--- config.mk ---
export PLATFORM = ihp-sg13g2
export DESIGN_NAME = bit_serial_alu
export DESIGN_NICKNAME = d
export VERILOG_FILES = /design/src/rtl/bit_serial_alu.sv
export SDC_FILE = /design/constraint.sdc
export NUM_CORES = 1
export LEC_CHECK = 0
export BUFFER_PORTS_ARGS = -buffer_cell sg13g2_buf_2
export CAP_MARGIN = 15
export CELL_PAD_IN_SITES_DETAIL_PLACEMENT = 1
export CELL_PAD_IN_SITES_GLOBAL_PLACEMENT = 1
export CORE_MARGIN = 24
export CORE_UTILIZATION = 35
export DETAILED_ROUTE_END_ITERATION = 12
export PLACE_DENSITY = 0.69
export SLEW_MARGIN = 30
export SYNTH_ARGS = -nofsm -noshare
export SYNTH_HDL_FRONTEND = slang
export SYNTH_SLANG_ARGS = --single-unit
export TNS_END_PERCENT = 1
--- constraint.sdc ---
create_clock -name clk -period 1.35 [get_ports clk]
set_clock_uncertainty 0.05 [all_clocks]
set_input_delay 0.0675 -clock clk [delete_from_list [all_inputs] [get_ports clk]]
set_output_delay 0.0675 -clock clk [all_outputs]
set_load 0.02 [all_outputs]
--- src/rtl/bit_serial_alu.sv ---
// Bit-serial WIDTH-bit ALU: one 1-bit slice processed LSB->MSB, with start/done handshake and flags.
// Optional macro ALU_ABORT_EN adds an abort input that cancels an operation in RUN.
module bit_serial_alu #(
  parameter int unsigned WIDTH = 8,
  parameter int unsigned CNT_W = $clog2(WIDTH)
) (
  input  logic             clk,
  input  logic             rst,
  input  logic             start,
  input  logic [3:0]       alu_ctl,
  input  logic [WIDTH-1:0] a,
  input  logic [WIDTH-1:0] b,
`ifdef ALU_ABORT_EN
  input  logic             abort,
`endif
  output logic             busy,
  output logic             done,
  output logic [WIDTH-1:0] result,
  output logic             zero,
  output logic             carry_out,
  output logic             overflow
);

  typedef enum logic [1:0] {StIdle, StRun, StFin} state_e;

  state_e             state_q, state_d;
  logic [WIDTH-1:0]   a_q, a_d, b_q, b_d;
  logic [3:0]         ctl_q, ctl_d;
  logic               carry_q, carry_d;
  logic [CNT_W-1:0]   idx_q, idx_d;
  logic [WIDTH-1:0]   sr_q, sr_d;
  logic [WIDTH-1:0]   result_q, result_d;
  logic               zero_q, zero_d;
  logic               cout_q, cout_d;
  logic               ovf_q, ovf_d;

  // 1-bit slice
  logic ai, bi, slice_sum, slice_cout, slice_res;
  logic cin_msb, sum_msb, ovf_raw, set_bit, last_bit;
  logic [WIDTH-1:0] res_word;

  always_comb begin
    ai         = a_q[idx_q] ^ ctl_q[3];
    bi         = b_q[idx_q] ^ ctl_q[2];
    slice_sum  = ai ^ bi ^ carry_q;
    slice_cout = (ai & bi) | (carry_q & (ai ^ bi));
    unique case (ctl_q[1:0])
      2'd0:    slice_res = ai & bi;
      2'd1:    slice_res = ai | bi;
      2'd2:    slice_res = slice_sum;
      default: slice_res = 1'b0;  // Less is tied low while bits are processed
    endcase
  end

  assign last_bit = (idx_q == CNT_W'(WIDTH - 1));
  assign cin_msb  = carry_q;
  assign sum_msb  = slice_sum;
  assign ovf_raw  = cin_msb ^ slice_cout;
  assign set_bit  = sum_msb ^ ovf_raw;

  always_comb begin
    state_d  = state_q;
    a_d      = a_q;
    b_d      = b_q;
    ctl_d    = ctl_q;
    carry_d  = carry_q;
    idx_d    = idx_q;
    sr_d     = sr_q;
    result_d = result_q;
    zero_d   = zero_q;
    cout_d   = cout_q;
    ovf_d    = ovf_q;
    res_word = '0;
    unique case (state_q)
      StIdle: begin
        if (start) begin
          a_d     = a;
          b_d     = b;
          ctl_d   = alu_ctl;
          carry_d = alu_ctl[2];
          idx_d   = '0;
          sr_d    = '0;
          state_d = StRun;
        end
      end
      StRun: begin
`ifdef ALU_ABORT_EN
        if (abort) begin
          state_d = StIdle;
        end else
`endif
        begin
          carry_d = slice_cout;
          sr_d    = {slice_res, sr_q[WIDTH-1:1]};
          if (last_bit) begin
            // Final bit: commit result and flags on the edge into FIN
            res_word = (ctl_q[1:0] == 2'd3) ? {{(WIDTH-1){1'b0}}, set_bit} : sr_d;
            result_d = res_word;
            zero_d   = (res_word == '0);
            cout_d   = slice_cout;
            ovf_d    = ctl_q[1] ? ovf_raw : 1'b0;
            state_d  = StFin;
          end else begin
            idx_d = idx_q + CNT_W'(1);
          end
        end
      end
      StFin:   state_d = StIdle;
      default: state_d = StIdle;
    endcase
  end

  always_ff @(posedge clk) begin
    if (rst) begin
      state_q  <= StIdle;
      a_q      <= '0;
      b_q      <= '0;
      ctl_q    <= '0;
      carry_q  <= 1'b0;
      idx_q    <= '0;
      sr_q     <= '0;
      result_q <= '0;
      zero_q   <= 1'b0;
      cout_q   <= 1'b0;
      ovf_q    <= 1'b0;
    end else begin
      state_q  <= state_d;
      a_q      <= a_d;
      b_q      <= b_d;
      ctl_q    <= ctl_d;
      carry_q  <= carry_d;
      idx_q    <= idx_d;
      sr_q     <= sr_d;
      result_q <= result_d;
      zero_q   <= zero_d;
      cout_q   <= cout_d;
      ovf_q    <= ovf_d;
    end
  end

  assign busy      = (state_q != StIdle);
  assign done      = (state_q == StFin);
  assign result    = result_q;
  assign zero      = zero_q;
  assign carry_out = cout_q;
  assign overflow  = ovf_q;

endmodule

; ---- Yosys cells after proc, flatten, opt, wreduce, memory -nomap -nowiden
; Cells that the tools add are included.
[word_totals]
reg_bits = 45
out_inout_bits = 13
word_cells = 59
[op_classes]
add_sub_neg = 1
magnitude_cmp = 1
eq_ne = 9
mux = 17
bitwise = 10
reduce_logical = 10
[ops]
columns = cell, count
row1 = 8-bit two-way mux, 2
row2 = 8-bit case mux with 2 select lines, 1
row3 = 8-bit logical NOT, 1
row4 = 2-bit AND reduction, 4
row5 = 1-bit binary-select mux with 3-bit select, 2
row6 = "2-bit equality test, second input constant", 3
row7 = 3-bit two-way mux, 2
row8 = "2-bit != test, second input constant", 3
row9 = 3-bit case mux with 2 select lines, 1
row10 = 1-bit XOR, 6
row11 = "2-bit by 1-bit equality test with 1-bit output, second input constant", 2
row12 = 2-bit logical NOT, 2
row13 = "3-bit by 4-bit < comparator with 1-bit output, second input constant", 1
row14 = 1-bit two-way mux, 4
row15 = 2-bit two-way mux, 2
row16 = 2-bit case mux with 2 select lines, 1
row17 = 2-bit nonzero test, 2
row18 = "3-bit by 1-bit adder with 3-bit output, second input constant", 1
row19 = "3-bit equality test, second input constant", 1
row20 = 1-bit case mux with 3 select lines, 1
row21 = 3-bit AND reduction, 1
row22 = 1-bit bitwise AND, 2
row23 = 1-bit bitwise OR, 2
row24 = 1-bit case mux with 2 select lines, 1

; ---- Longest topological paths before layout
; Gate-level depths: netlist of run 1.
[logic_depth]
depth_word = 10
ltp_mapped = 8
mapped_depth_nobuf = 7

; ---- Worst setup path before layout of run 1
; No wires, ideal clock.
[synth_timing]
kind = flip-flop to flip-flop
startpoint = register idx_q[0]
endpoint = register sr_q[7]
setup_ns = 0.126
arrival_ns = 1.317
required_time_ns = 1.174
slack_ns = -0.143
path_stages_with_launch = 9
period_less_slack_ns = 1.493
cell_sequence = dfrbpq_1 > buf_16 > mux2_2 > mux4_1 > xnor2_1 > nor2_1 > a221oi_1 > a21o_1 > a21oi_2
[synth_via]
elab_chain_len = 7
elab_cells_between_ends = 12
[synth_rtl]
columns = item, line
row1 = "start, declared", 30  ; logic [CNT_W-1:0] idx_q, idx_d;
row2 = "start signal, assigned", 132  ; idx_q <= idx_d;
row3 = "1-bit binary-select mux with 3-bit select, on equally long branches", "43, 44"
row4 = "1-bit two-way mux, on equally long branches", "43, 44"
row5 = "1-bit XOR, on equally long branches", "43, 44"
row6 = 1-bit XOR (2 in a row), 45  ; slice_sum = ai ^ bi ^ carry_q;
row7 = 1-bit case mux with 3 select lines (*), 47  ; unique case (ctl_q[1:0])
row8 = 8-bit case mux with 2 select lines (*), 74  ; unique case (state_q)
row9 = "end signal, assigned", 133  ; sr_q <= sr_d;
row10 = "end, declared", 31  ; logic [WIDTH-1:0] sr_q, sr_d;
; Mark *: on every way between the ends. The rest lies on a longest branch, timed or not. The select of a mux whose other input is x is not followed.
; A chain may end at the register's enable or synchronous reset.

; ---- Worst setup path after layout of run 1
[layout_timing]
startpoint = register idx_q[0]
endpoint = register result_q[7] (netlist: result[7])
[layout_via]
elab_chain_len = 7
elab_cells_between_ends = 14
[layout_rtl]
columns = item, line
row1 = "1-bit binary-select mux with 3-bit select, on equally long branches", "43, 44"
row2 = "1-bit two-way mux, on equally long branches", "43, 44"
row3 = "1-bit XOR, on equally long branches", "43, 44"
row4 = 1-bit XOR (2 in a row), 45
row5 = 1-bit case mux with 3 select lines, 47
row6 = 8-bit two-way mux, 97  ; res_word = (ctl_q[1:0] == 2'd3) ? {{(WIDTH-1){1'b0}}, set_bit} : sr_d;
row7 = "end signal, assigned", 134  ; result_q <= result_d;
row8 = "end, declared", 32  ; logic [WIDTH-1:0] result_q, result_d;
; Parallel ways exist; a longest one is shown, timed or not. The select of a mux whose other input is x is not followed.

==> impl_metrics.json, run 1 <==
{
  "endpoint_kind": "flip-flop",
  "avgViaCountPerCell": 5.208,
  "drtAntennaViolNets": 0,
  "grt_max_degree": 9,
  "fin_area_sq_mm": 0.005331,
  "dr.first_iter.drc_count": 75,
  "final_util_pct": 48.80,
  "yosysWarnings": 1,
  "powerDensity_mw_per_mm2": 498.9,
  "crit_chain": "mux2_2 > mux4_1 > xnor2_1 > buf_1 > and4_2 > a221oi_1 > buf_2 > a21o_1 > a21oi_2",
  "pin_count": 36,
  "power.total_w": 0.002659,
  "muxShareOfSynthArea_pct": 5.606,
  "setup_viol": 7,
  "synthSimpleGateAreaFrac_pct": 19.17,
  "remaining_drc_errors": 0,
  "cts_tree": "done",
  "slew_violations": 0,
  "critical_path_arrival_ns": 1.63,
  "final_nets": 401,
  "routed-via-count": 1979,
  "antenna_found_initial": 0,
  "ir_drop_v": 0.003279,
  "syn_area_sq_mm": 0.004013,
  "areaGrowthSynthToFinish_pct": 32.82,
  "core_sq_mm": 0.01092,
  "cts_max_path_buffers": 2,
  "synth-seq-cells": 44,
  "drive_above_1_share_pct": 15.79,
  "yosysMostFrequentCell": "nand2_1",
  "p_leak_nw": 337.7,
  "dieArea_sq_mm": 0.02405,
  "worstMarginPinSlew_ns": 0.4276,
  "io_buffers": 35,
  "grt_setup_unrepaired": "true",
  "synth_top_area_share_pct": 53.71,
  "yosysTopAreaCell": "dfrbpq_1",
  "synth_comb_area_leader": "simple AND/OR/NAND/NOR gates",
  "cts_buffers": 9,
  "antenna_cells": 0,
  "yosysUniqueCellTypes": 28,
  "tap_cells": 0,
  "gp_congestion": 0.4853,
  "clk_latency_ns": 0.24,
  "first_global_vias": 2217,
  "synth_seq_area_share_pct": 53.71,
  "finalHoldViolCount": 0,
  "hp-class": "in2reg",
  "maxSlewHeadroom_pct": 82.95,
  "synth_compound_area_share_pct": 14.59,
  "cts.clk_slew.worst_paths_ns": 0.05,
  "setup_slack_ns": -0.2137,
  "dieHeight_microns": 155.1,
  "synth_cells": 239,
  "crit_type": "reg2reg",
  "synthTopCellsByCount": "nand2_1, dfrbpq_1, a21oi_1",
  "routed_wl_microns": 8452,
  "cp_slowest_stage_delay_ns": 0.22,
  "maxCapViolations": 0,
  "gr-total-overflow": 0,
  "avgSynthCellArea_sq_um": 16.79,
  "slowest_stage": "dfrbpq_2",
  "worstPathRequired_ns": 1.42,
  "fmax_mhz": 639.5,
  "start_util_pct": 36.74,
  "period_minus_slack_ns": 1.564,
  "violations": "setup timing",
  "drv_fanout": 0,
  "ys.flop_type": "dfrbpq_1",
  "cts-htree-levels": 3,
  "startpoint_type": "flip-flop",
  "rows": 27,
  "fin_crit_sh_pct": 115.8,
  "status": "complete, but fails checks",
  "grt_pass1_wl_microns": 13880,
  "cts.sinks": 44,
  "die_x_microns": 155.1,
  "gr-usage-all-layers_pct": 5.100,
  "drt_first_pass_iters": 4,
  "placedInstanceArea_sq_mm": 0.004748,
  "path_max_fanout": 5,
  "whs_ns": 0.03096,
  "dp_slack_ns": -0.2006,
  "synth_top_cells_by_area": "dfrbpq_1, nand2_1, a21oi_1, nor2_1, mux2_1",
  "synthXorXnorAreaFrac_pct": 1.808,
  "post_drt_wl_per_cell_microns": 22.24,
  "cts-root-buf": "buf_4",
  "hpwl_microns": 6299
}
==> worst max-delay path, delay by kind of cell, from the launching register on <==
kind            cells  cell delay, ns
compound gates      3            0.21
flops               1            0.22
xor+xnor            1            0.16
mux                 2            0.39
buf+inv             2            0.23
simple gates        1            0.18
==> routing by layer <==
layer	routed length [microns]	track usage [%]	vias up
Metal4	148	0	0
Metal5	0	0	-
Metal2	4775	13.28	871
Metal3	3528	7.761	22
Metal1	-	-	1086
==> report_power, final <==
group          internal [W]  switching (W)
combinational      0.000134       0.000137
sequential          0.00181      0.0000219
clock              0.000254       0.000302
==> placed cells by master (no fill, tap or decap), types with 8 or more instances in the layout <==
cell type      count
dfrbpq_1          42
dlygate4sd3_1     21
buf_1             40
a22oi_1            9
buf_2             38
nand2_1           58
buf_4             11
inv_1              9
nand3_1            8
nor2_1            17
a21oi_1           38
tiehi             44
==> repair_timing <==
action	in CTS	in global routing
setup buffers	8	0
resized for setup	3	6
endpoints found under the setup margin	11	14
endpoints found under the hold margin	23	3
hold buffers	20	1
pin swaps	6	3
==> flip-flops by register name (all words and copies together), names as in the netlist, 2 cells and up <==
| register | count |
|---|---|
| idx_q | 3 |
| a_q | 8 |
| b_q | 8 |
| sr_q | 7 |
| ctl_q | 4 |
| state_q | 2 |
| result | 8 |
==> final timing paths <==
| check | start | end | slack (ns) | cells past startpoint |
|---|---|---|---|---|
| max | idx_q[0]$_SDFFE_PP0P_ | result[7]$_SDFFE_PP0P_ | -0.21 | 9 |
| min | rst | zero$_SDFFE_PP0P_ | 0.03 | 4 |
| max reg2reg | idx_q[0]$_SDFFE_PP0P_ | result[7]$_SDFFE_PP0P_ | -0.21 | 9 |
| min reg2reg | result[2]$_SDFFE_PP0P_ | result[2]$_SDFFE_PP0P_ | 0.25 | 2 |
==> cells by family after synthesis <==
kind of cell              Yosys count
AOI/OAI and AO/OA                  59
and+or+nand+nor                    99
muxes                              10
buffers and inverters              21
other                               1
xor gates and xnor gates            5
DFF                                44
==> layout make-up <==
| class | instances | area, sq um |
|---|---|---|
| Sequential cell | 44 | 2159 |
| Inverter | 5 | 27.22 |
| Multi-Input combinational cell | 173 | 1666 |
| Clock inverter | 4 | 21.77 |
| Timing Repair Buffer | 101 | 1007 |
| Fill cell | 768 | 5594 |
| Clock buffer | 9 | 130.6 |
| Tie cell | 44 | 319.3 |
==> through the flow <==
step | cells | TNS [ns]
global route | 380 | -1.888
finish | 380 | -1.108
global placement | 338 | -0.6373
floorplan | 282 | -0.3871
CTS | 379 | -0.7873
detailed placement | 338 | -1.166
(Power assumes the default switching activity.)
==> run 2, diff against run 1 <==
--- a/config.mk
+++ b/config.mk
@@ -9,10 +9,11 @@
 export CAP_MARGIN = 15
 export CELL_PAD_IN_SITES_DETAIL_PLACEMENT = 1
 export CELL_PAD_IN_SITES_GLOBAL_PLACEMENT = 1
+export CORE_ASPECT_RATIO = 1.1
 export CORE_MARGIN = 24
-export CORE_UTILIZATION = 35
+export CORE_UTILIZATION = 40
 export DETAILED_ROUTE_END_ITERATION = 12
-export PLACE_DENSITY = 0.69
+export PLACE_DENSITY = 0.77
 export SLEW_MARGIN = 30
 export SYNTH_ARGS = -nofsm -noshare
 export SYNTH_HDL_FRONTEND = slang
==> run 2 against run 1 <==
The flow still finishes with violations (setup timing); sequential cell count is the same; via count grew 1.1%; final cell count shrank 1.3%; worst setup slack gained 0.065 ns; sequential power is essentially flat; worst hold slack gained 0.16 ns; routed wire length grew 0.88%; largest power group unchanged.
==> impl_metrics.json, run 2 (synthesis results as in run 1) <==
{
  "maxSlewHeadroom_pct": 85.07,
  "final_util_pct": 54.51,
  "antenna_found_initial": 0,
  "avgViaCountPerCell": 5.336,
  "final_common_cell": "nand2_1",
  "start_util_pct": 41.38,
  "post_drt_wl_per_cell_microns": 22.74,
  "fin_area_sq_mm": 0.005287,
  "io_buffers": 35,
  "cts.clk_slew.worst_paths_ns": 0.05,
  "ir_drop_v": 0.003714,
  "setup_viol": 7,
  "finalHoldViolCount": 0,
  "gr-total-overflow": 0,
  "dr.first_iter.drc_count": 113,
  "cts_max_path_buffers": 2,
  "path_max_fanout": 5,
  "fin_crit_sh_pct": 111.0,
  "die_x_microns": 143.5,
  "whs_ns": 0.1900,
  "drt_first_pass_iters": 4,
  "drv_fanout": 0,
  "grt_setup_unrepaired": "true",
  "drtAntennaViolNets": 0,
  "slew_violations": 0,
  "hp-class": "in2reg",
  "tap_cells": 0,
  "routed-via-count": 2001,
  "most-common-layout-cells": "nand2_1, tiehi, buf_2, dfrbpq_1, a21oi_1",
  "wl_metal4_microns": 105,
  "hpwl_microns": 6243,
  "p_leak_nw": 263.1,
  "gr-usage-all-layers_pct": 5.665,
  "status": "complete, but fails checks",
  "period_minus_slack_ns": 1.499,
  "grt_max_degree": 9,
  "routed_wl_microns": 8526,
  "first_global_vias": 2062,
  "gp_congestion": 0.4667,
  "core_sq_mm": 0.009700,
  "crit_type": "reg2reg",
  "critical_path_arrival_ns": 1.57,
  "drive_above_1_share_pct": 16.80,
  "cts-root-buf": "buf_4",
  "dieArea_sq_mm": 0.02196,
  "worstMarginPinSlew_ns": 0.3744,
  "pin_count": 36,
  "cts.sinks": 44,
  "endpoint_kind": "flip-flop",
  "setup_slack_ns": -0.1488,
  "final_nets": 393,
  "powerDensity_mw_per_mm2": 508.3,
  "cts-htree-levels": 3,
  "dr_wl_metal3_microns": 3266,
  "startpoint_type": "flip-flop",
  "areaGrowthSynthToFinish_pct": 31.74,
  "dieHeight_microns": 153.1,
  "fmax_mhz": 667.2,
  "worstPathRequired_ns": 1.42,
  "placedInstanceArea_sq_mm": 0.004734,
  "maxCapViolations": 0,
  "rows": 27,
  "clk_latency_ns": 0.24,
  "violations": "setup timing",
  "remaining_drc_errors": 0,
  "grt_pass1_wl_microns": 13590,
  "antenna_cells": 0,
  "power.total_w": 0.002687,
  "cts_tree": "done",
  "cts_buffers": 9,
  "wl_metal2_microns": 5154
}
run 2: cell count changes in the layout (fill, tap and decap cells not counted), sizes merged:
cell	before	now
buf	89	84
run 2: power by group:
part	total (W)	internal, W	switching [W]
registers	0.00183	0.00181	0.0000228
logic	0.000262	0.000127	0.000135
clock network	0.000593	0.000279	0.000313
total	0.00269	0.00222	0.000471
run 2: stage by stage:
stage / setup slack, ns / std cells / setup TNS, ns
after floorplan: -0.1420 / 282 / -0.3871
after global placement: -0.1534 / 335 / -0.4924
after detailed placement: -0.2008 / 335 / -0.8223
after CTS: -0.1441 / 375 / -0.5416
after global routing: -0.2219 / 375 / -1.132
final: -0.1488 / 375 / -0.5904
run 2: critical path, stage by stage, from the launching register on:
cell and delay, ns:
dfrbpq_2 0.23, mux2_1 0.18, mux4_1 0.21, buf_1 0.08, xor2_1 0.11, xnor2_1 0.11, a221oi_1 0.13, buf_2 0.12
a21o_1 0.11, a21oi_2 0.05
run 2: timing repair:
action,in CTS,in global routing
setup buffers,3,0
cloned,0,0
resized for setup,2,3
hold buffers,21,0
pin swaps,6,3
endpoints found under the hold margin,21,0
endpoints found under the setup margin,7,13
run 2: path summary, 6_finish.rpt:
kind | start | end | slack, ns | cells past startpoint
worst max-delay path | idx_q[1]$_SDFFE_PP0P_ | sr_q[7]$_SDFFE_PP0P_ | -0.15 | 9
worst min-delay path | start | b_q[2]$_SDFFE_PP0P_ | 0.19 | 4
worst max register to register | idx_q[1]$_SDFFE_PP0P_ | sr_q[7]$_SDFFE_PP0P_ | -0.15 | 9
worst min register to register | result[3]$_SDFFE_PP0P_ | result[3]$_SDFFE_PP0P_ | 0.25 | 2
run 2: metal layers:
layer	global-route usage [%]	part of all wire [%]	vias up
Metal1	-	-	1074
Metal2	15.74	60	901
Metal4	0	1.2	0
Metal5	0	0	-
Metal3	7.724	38	26
run 2: layout make-up:
cell class | count | area (sq um)
clock buffer | 12 | 152.4
clock inverter | 4 | 21.77
fill | 690 | 4413
inverter | 5 | 27.22
multi-input combinational | 173 | 1662
sequential | 44 | 2159
tie | 44 | 319.3
timing repair buffer | 93 | 945.3
==> run 3, diff against run 2 <==
--- a/config.mk
+++ b/config.mk
@@ -13,7 +13,7 @@
 export CORE_MARGIN = 24
 export CORE_UTILIZATION = 40
 export DETAILED_ROUTE_END_ITERATION = 12
-export PLACE_DENSITY = 0.77
+export PLACE_DENSITY = 0.74
 export SLEW_MARGIN = 30
 export SYNTH_ARGS = -nofsm -noshare
 export SYNTH_HDL_FRONTEND = slang
==> constraint.sdc (replaced) <==
create_clock -name clk -period 1.9 [get_ports clk]
set_clock_uncertainty 0.05 [all_clocks]
set_input_delay 0.095 -clock clk [delete_from_list [all_inputs] [get_ports clk]]
set_output_delay 0.095 -clock clk [all_outputs]
set_load 0.02 [all_outputs]
==> run 3 against run 2 <==
The flow now finishes without violations; largest power group unchanged; sequential share of layout area up 1.5 points; worst setup slack better by 0.42 ns; critical path type unchanged; sequential cell count unchanged; final cell count down 5.9%; total power down 31%.
==> impl_metrics.json, run 3 (synthesis results as in run 1) <==
{
  "areaGrowthSynthToFinish_pct": 26.81,
  "slowest_stage": "dfrbpq_1",
  "hp-class": "in2reg",
  "status": "completed",
  "setup_viol": 0,
  "clock_power_share_pct": 21.0,
  "cts.sinks": 44,
  "gp_congestion": 0.4642,
  "cp_top_family": "compound AO/OA/AOI/OAI gates",
  "drive_above_1_share_pct": 13.88,
  "endpoint_kind": "flip-flop",
  "gr-total-overflow": 0,
  "cts_tree": "done",
  "grt_max_degree": 9,
  "rows": 27,
  "worstPathRequired_ns": 1.96,
  "cts_setup_buffers": 0,
  "cts_max_path_buffers": 2,
  "power_frac_comb_pct": 8.9,
  "cp_slowest_stage_delay_ns": 0.25,
  "pin_count": 36,
  "dieArea_sq_mm": 0.02196,
  "grt_setup_unrepaired": "false",
  "critical_path_arrival_ns": 1.70,
  "drtAntennaViolNets": 0,
  "period_minus_slack_ns": 1.633,
  "maxSlewHeadroom_pct": 85.47,
  "p_seq_share_pct": 70.1,
  "die_x_microns": 143.5,
  "crit_chain": "mux2_2 > mux4_1 > xnor2_1 > nor2_1 > a221oi_1 > a21o_1 > a21oi_2",
  "grt_pass1_wl_microns": 12600,
  "powerDensity_mw_per_mm2": 365.1,
  "first_global_vias": 2018,
  "antenna_found_initial": 0,
  "cts-root-buf": "buf_4",
  "placedInstanceArea_sq_mm": 0.004610,
  "setup_slack_ns": 0.2669,
  "crit_type": "reg2reg",
  "cts-htree-levels": 3,
  "drt_first_pass_iters": 4,
  "dp_cells": 320,
  "start_util_pct": 41.38,
  "tap_cells": 0,
  "clk_latency_ns": 0.23,
  "dieHeight_microns": 153.1,
  "gr-usage-all-layers_pct": 5.200,
  "final_nets": 374,
  "most-common-layout-cells": "nand2_1, dfrbpq_1, tiehi, a21oi_1, buf_2",
  "fmax_mhz": 612.3,
  "routed-via-count": 1890,
  "remaining_drc_errors": 0,
  "core_sq_mm": 0.009700,
  "cts_buffers": 9,
  "avgViaCountPerCell": 5.354,
  "worstMarginPinSlew_ns": 0.3643,
  "routed_wl_microns": 7928,
  "cts_resized": 0,
  "switching_share_pct": 16.90,
  "switching_power_w": 0.0003140,
  "p_leak_nw": 276.8,
  "fin_cells": 353,
  "path_buf_inv": 0,
  "cts.clk_slew.worst_paths_ns": 0.04,
  "fin_area_sq_mm": 0.005089,
  "whs_ns": 0.02015,
  "io_buffers": 35,
  "dp_slack_ns": 0.2988,
  "fin_crit_sh_pct": 85.95,
  "finalHoldViolCount": 0,
  "dr.first_iter.drc_count": 76,
  "slew_violations": 0,
  "drv_fanout": 0,
  "path_max_fanout": 6,
  "final.setup.tns_ns": 0,
  "post_drt_wl_per_cell_microns": 22.46,
  "p_int_w": 0.001544,
  "final_common_cell": "nand2_1",
  "startpoint_type": "flip-flop",
  "maxCapViolations": 0,
  "antenna_cells": 0,
  "ir_drop_v": 0.003402,
  "hpwl_microns": 5998
}
## run 3: changes by cell type in the layout (fill, tap and decap cells not counted), moves of 2 or more
cell,change
buf_2,-9
nor2_2,-2
buf_1,-12
dfrbpq_2,-2
dfrbpq_1,+2
nor2_1,+2
## run 3: power groups by stage
stage	Clock, W	Sequential [W]	Combinational, W
2_1_floorplan	0	0.00131	0.000104
3_3_place_gp	0	0.00132	0.000134
3_5_place_dp	0	0.00132	0.000137
4_1_cts	0.000406	0.00130	0.000162
5_1_grt	0.000443	0.00130	0.000184
6_report	0.000390	0.00130	0.000166
## run 3: path summary, 6_finish.rpt
check | from | to | slack [ns] | depth (start not counted)
min | start | state_q[0]$_SDFFE_PP0P_ | 0.02 | 3
max | idx_q[0]$_SDFFE_PP0P_ | sr_q[7]$_SDFFE_PP0P_ | 0.27 | 7
min reg2reg | overflow$_SDFFE_PP0P_ | overflow$_SDFFE_PP0P_ | 0.25 | 2
max reg2reg | idx_q[0]$_SDFFE_PP0P_ | sr_q[7]$_SDFFE_PP0P_ | 0.27 | 7
## run 3: area by class of cell
class	instances	area (sq um)
repair buffers	74	782.0
multi-input cells	173	1653
clock buffers	9	130.6
flip-flops and latches	44	2156
clock inverters	4	21.77
tie cells	44	319.3
fillers	677	4610
inverters	5	27.22
## run 3: tightest hold or removal path, stage by stage
cell and delay, ns:
buf_2 0.07, nand2_1 0.05, a21oi_1 0.06
## run 3: routing by layer
layer   vias to the layer above  global-route usage, %  wire [microns]  share of wire (%)
Metal2                      840                  13.97            4569                 58
Metal3                       15                  7.395            3179                 40
Metal1                     1035                      -               -                  -
Metal4                        0                 0.1032             179                2.3
Metal5                        -                      0               0                  0
## run 3: what timing repair did
action,CTS,global route
hold buffers,19,1
hold endpoints to repair,19,1
endpoints found under the setup margin,0,0
## run 3: stage by stage
stage                     util, %  power (W)
after global placement      47.53   0.001452
after global routing        52.47   0.001929
after floorplan                 -   0.001416
final                       52.47   0.001858
after CTS                   52.30   0.001869
after detailed placement    47.53   0.001456
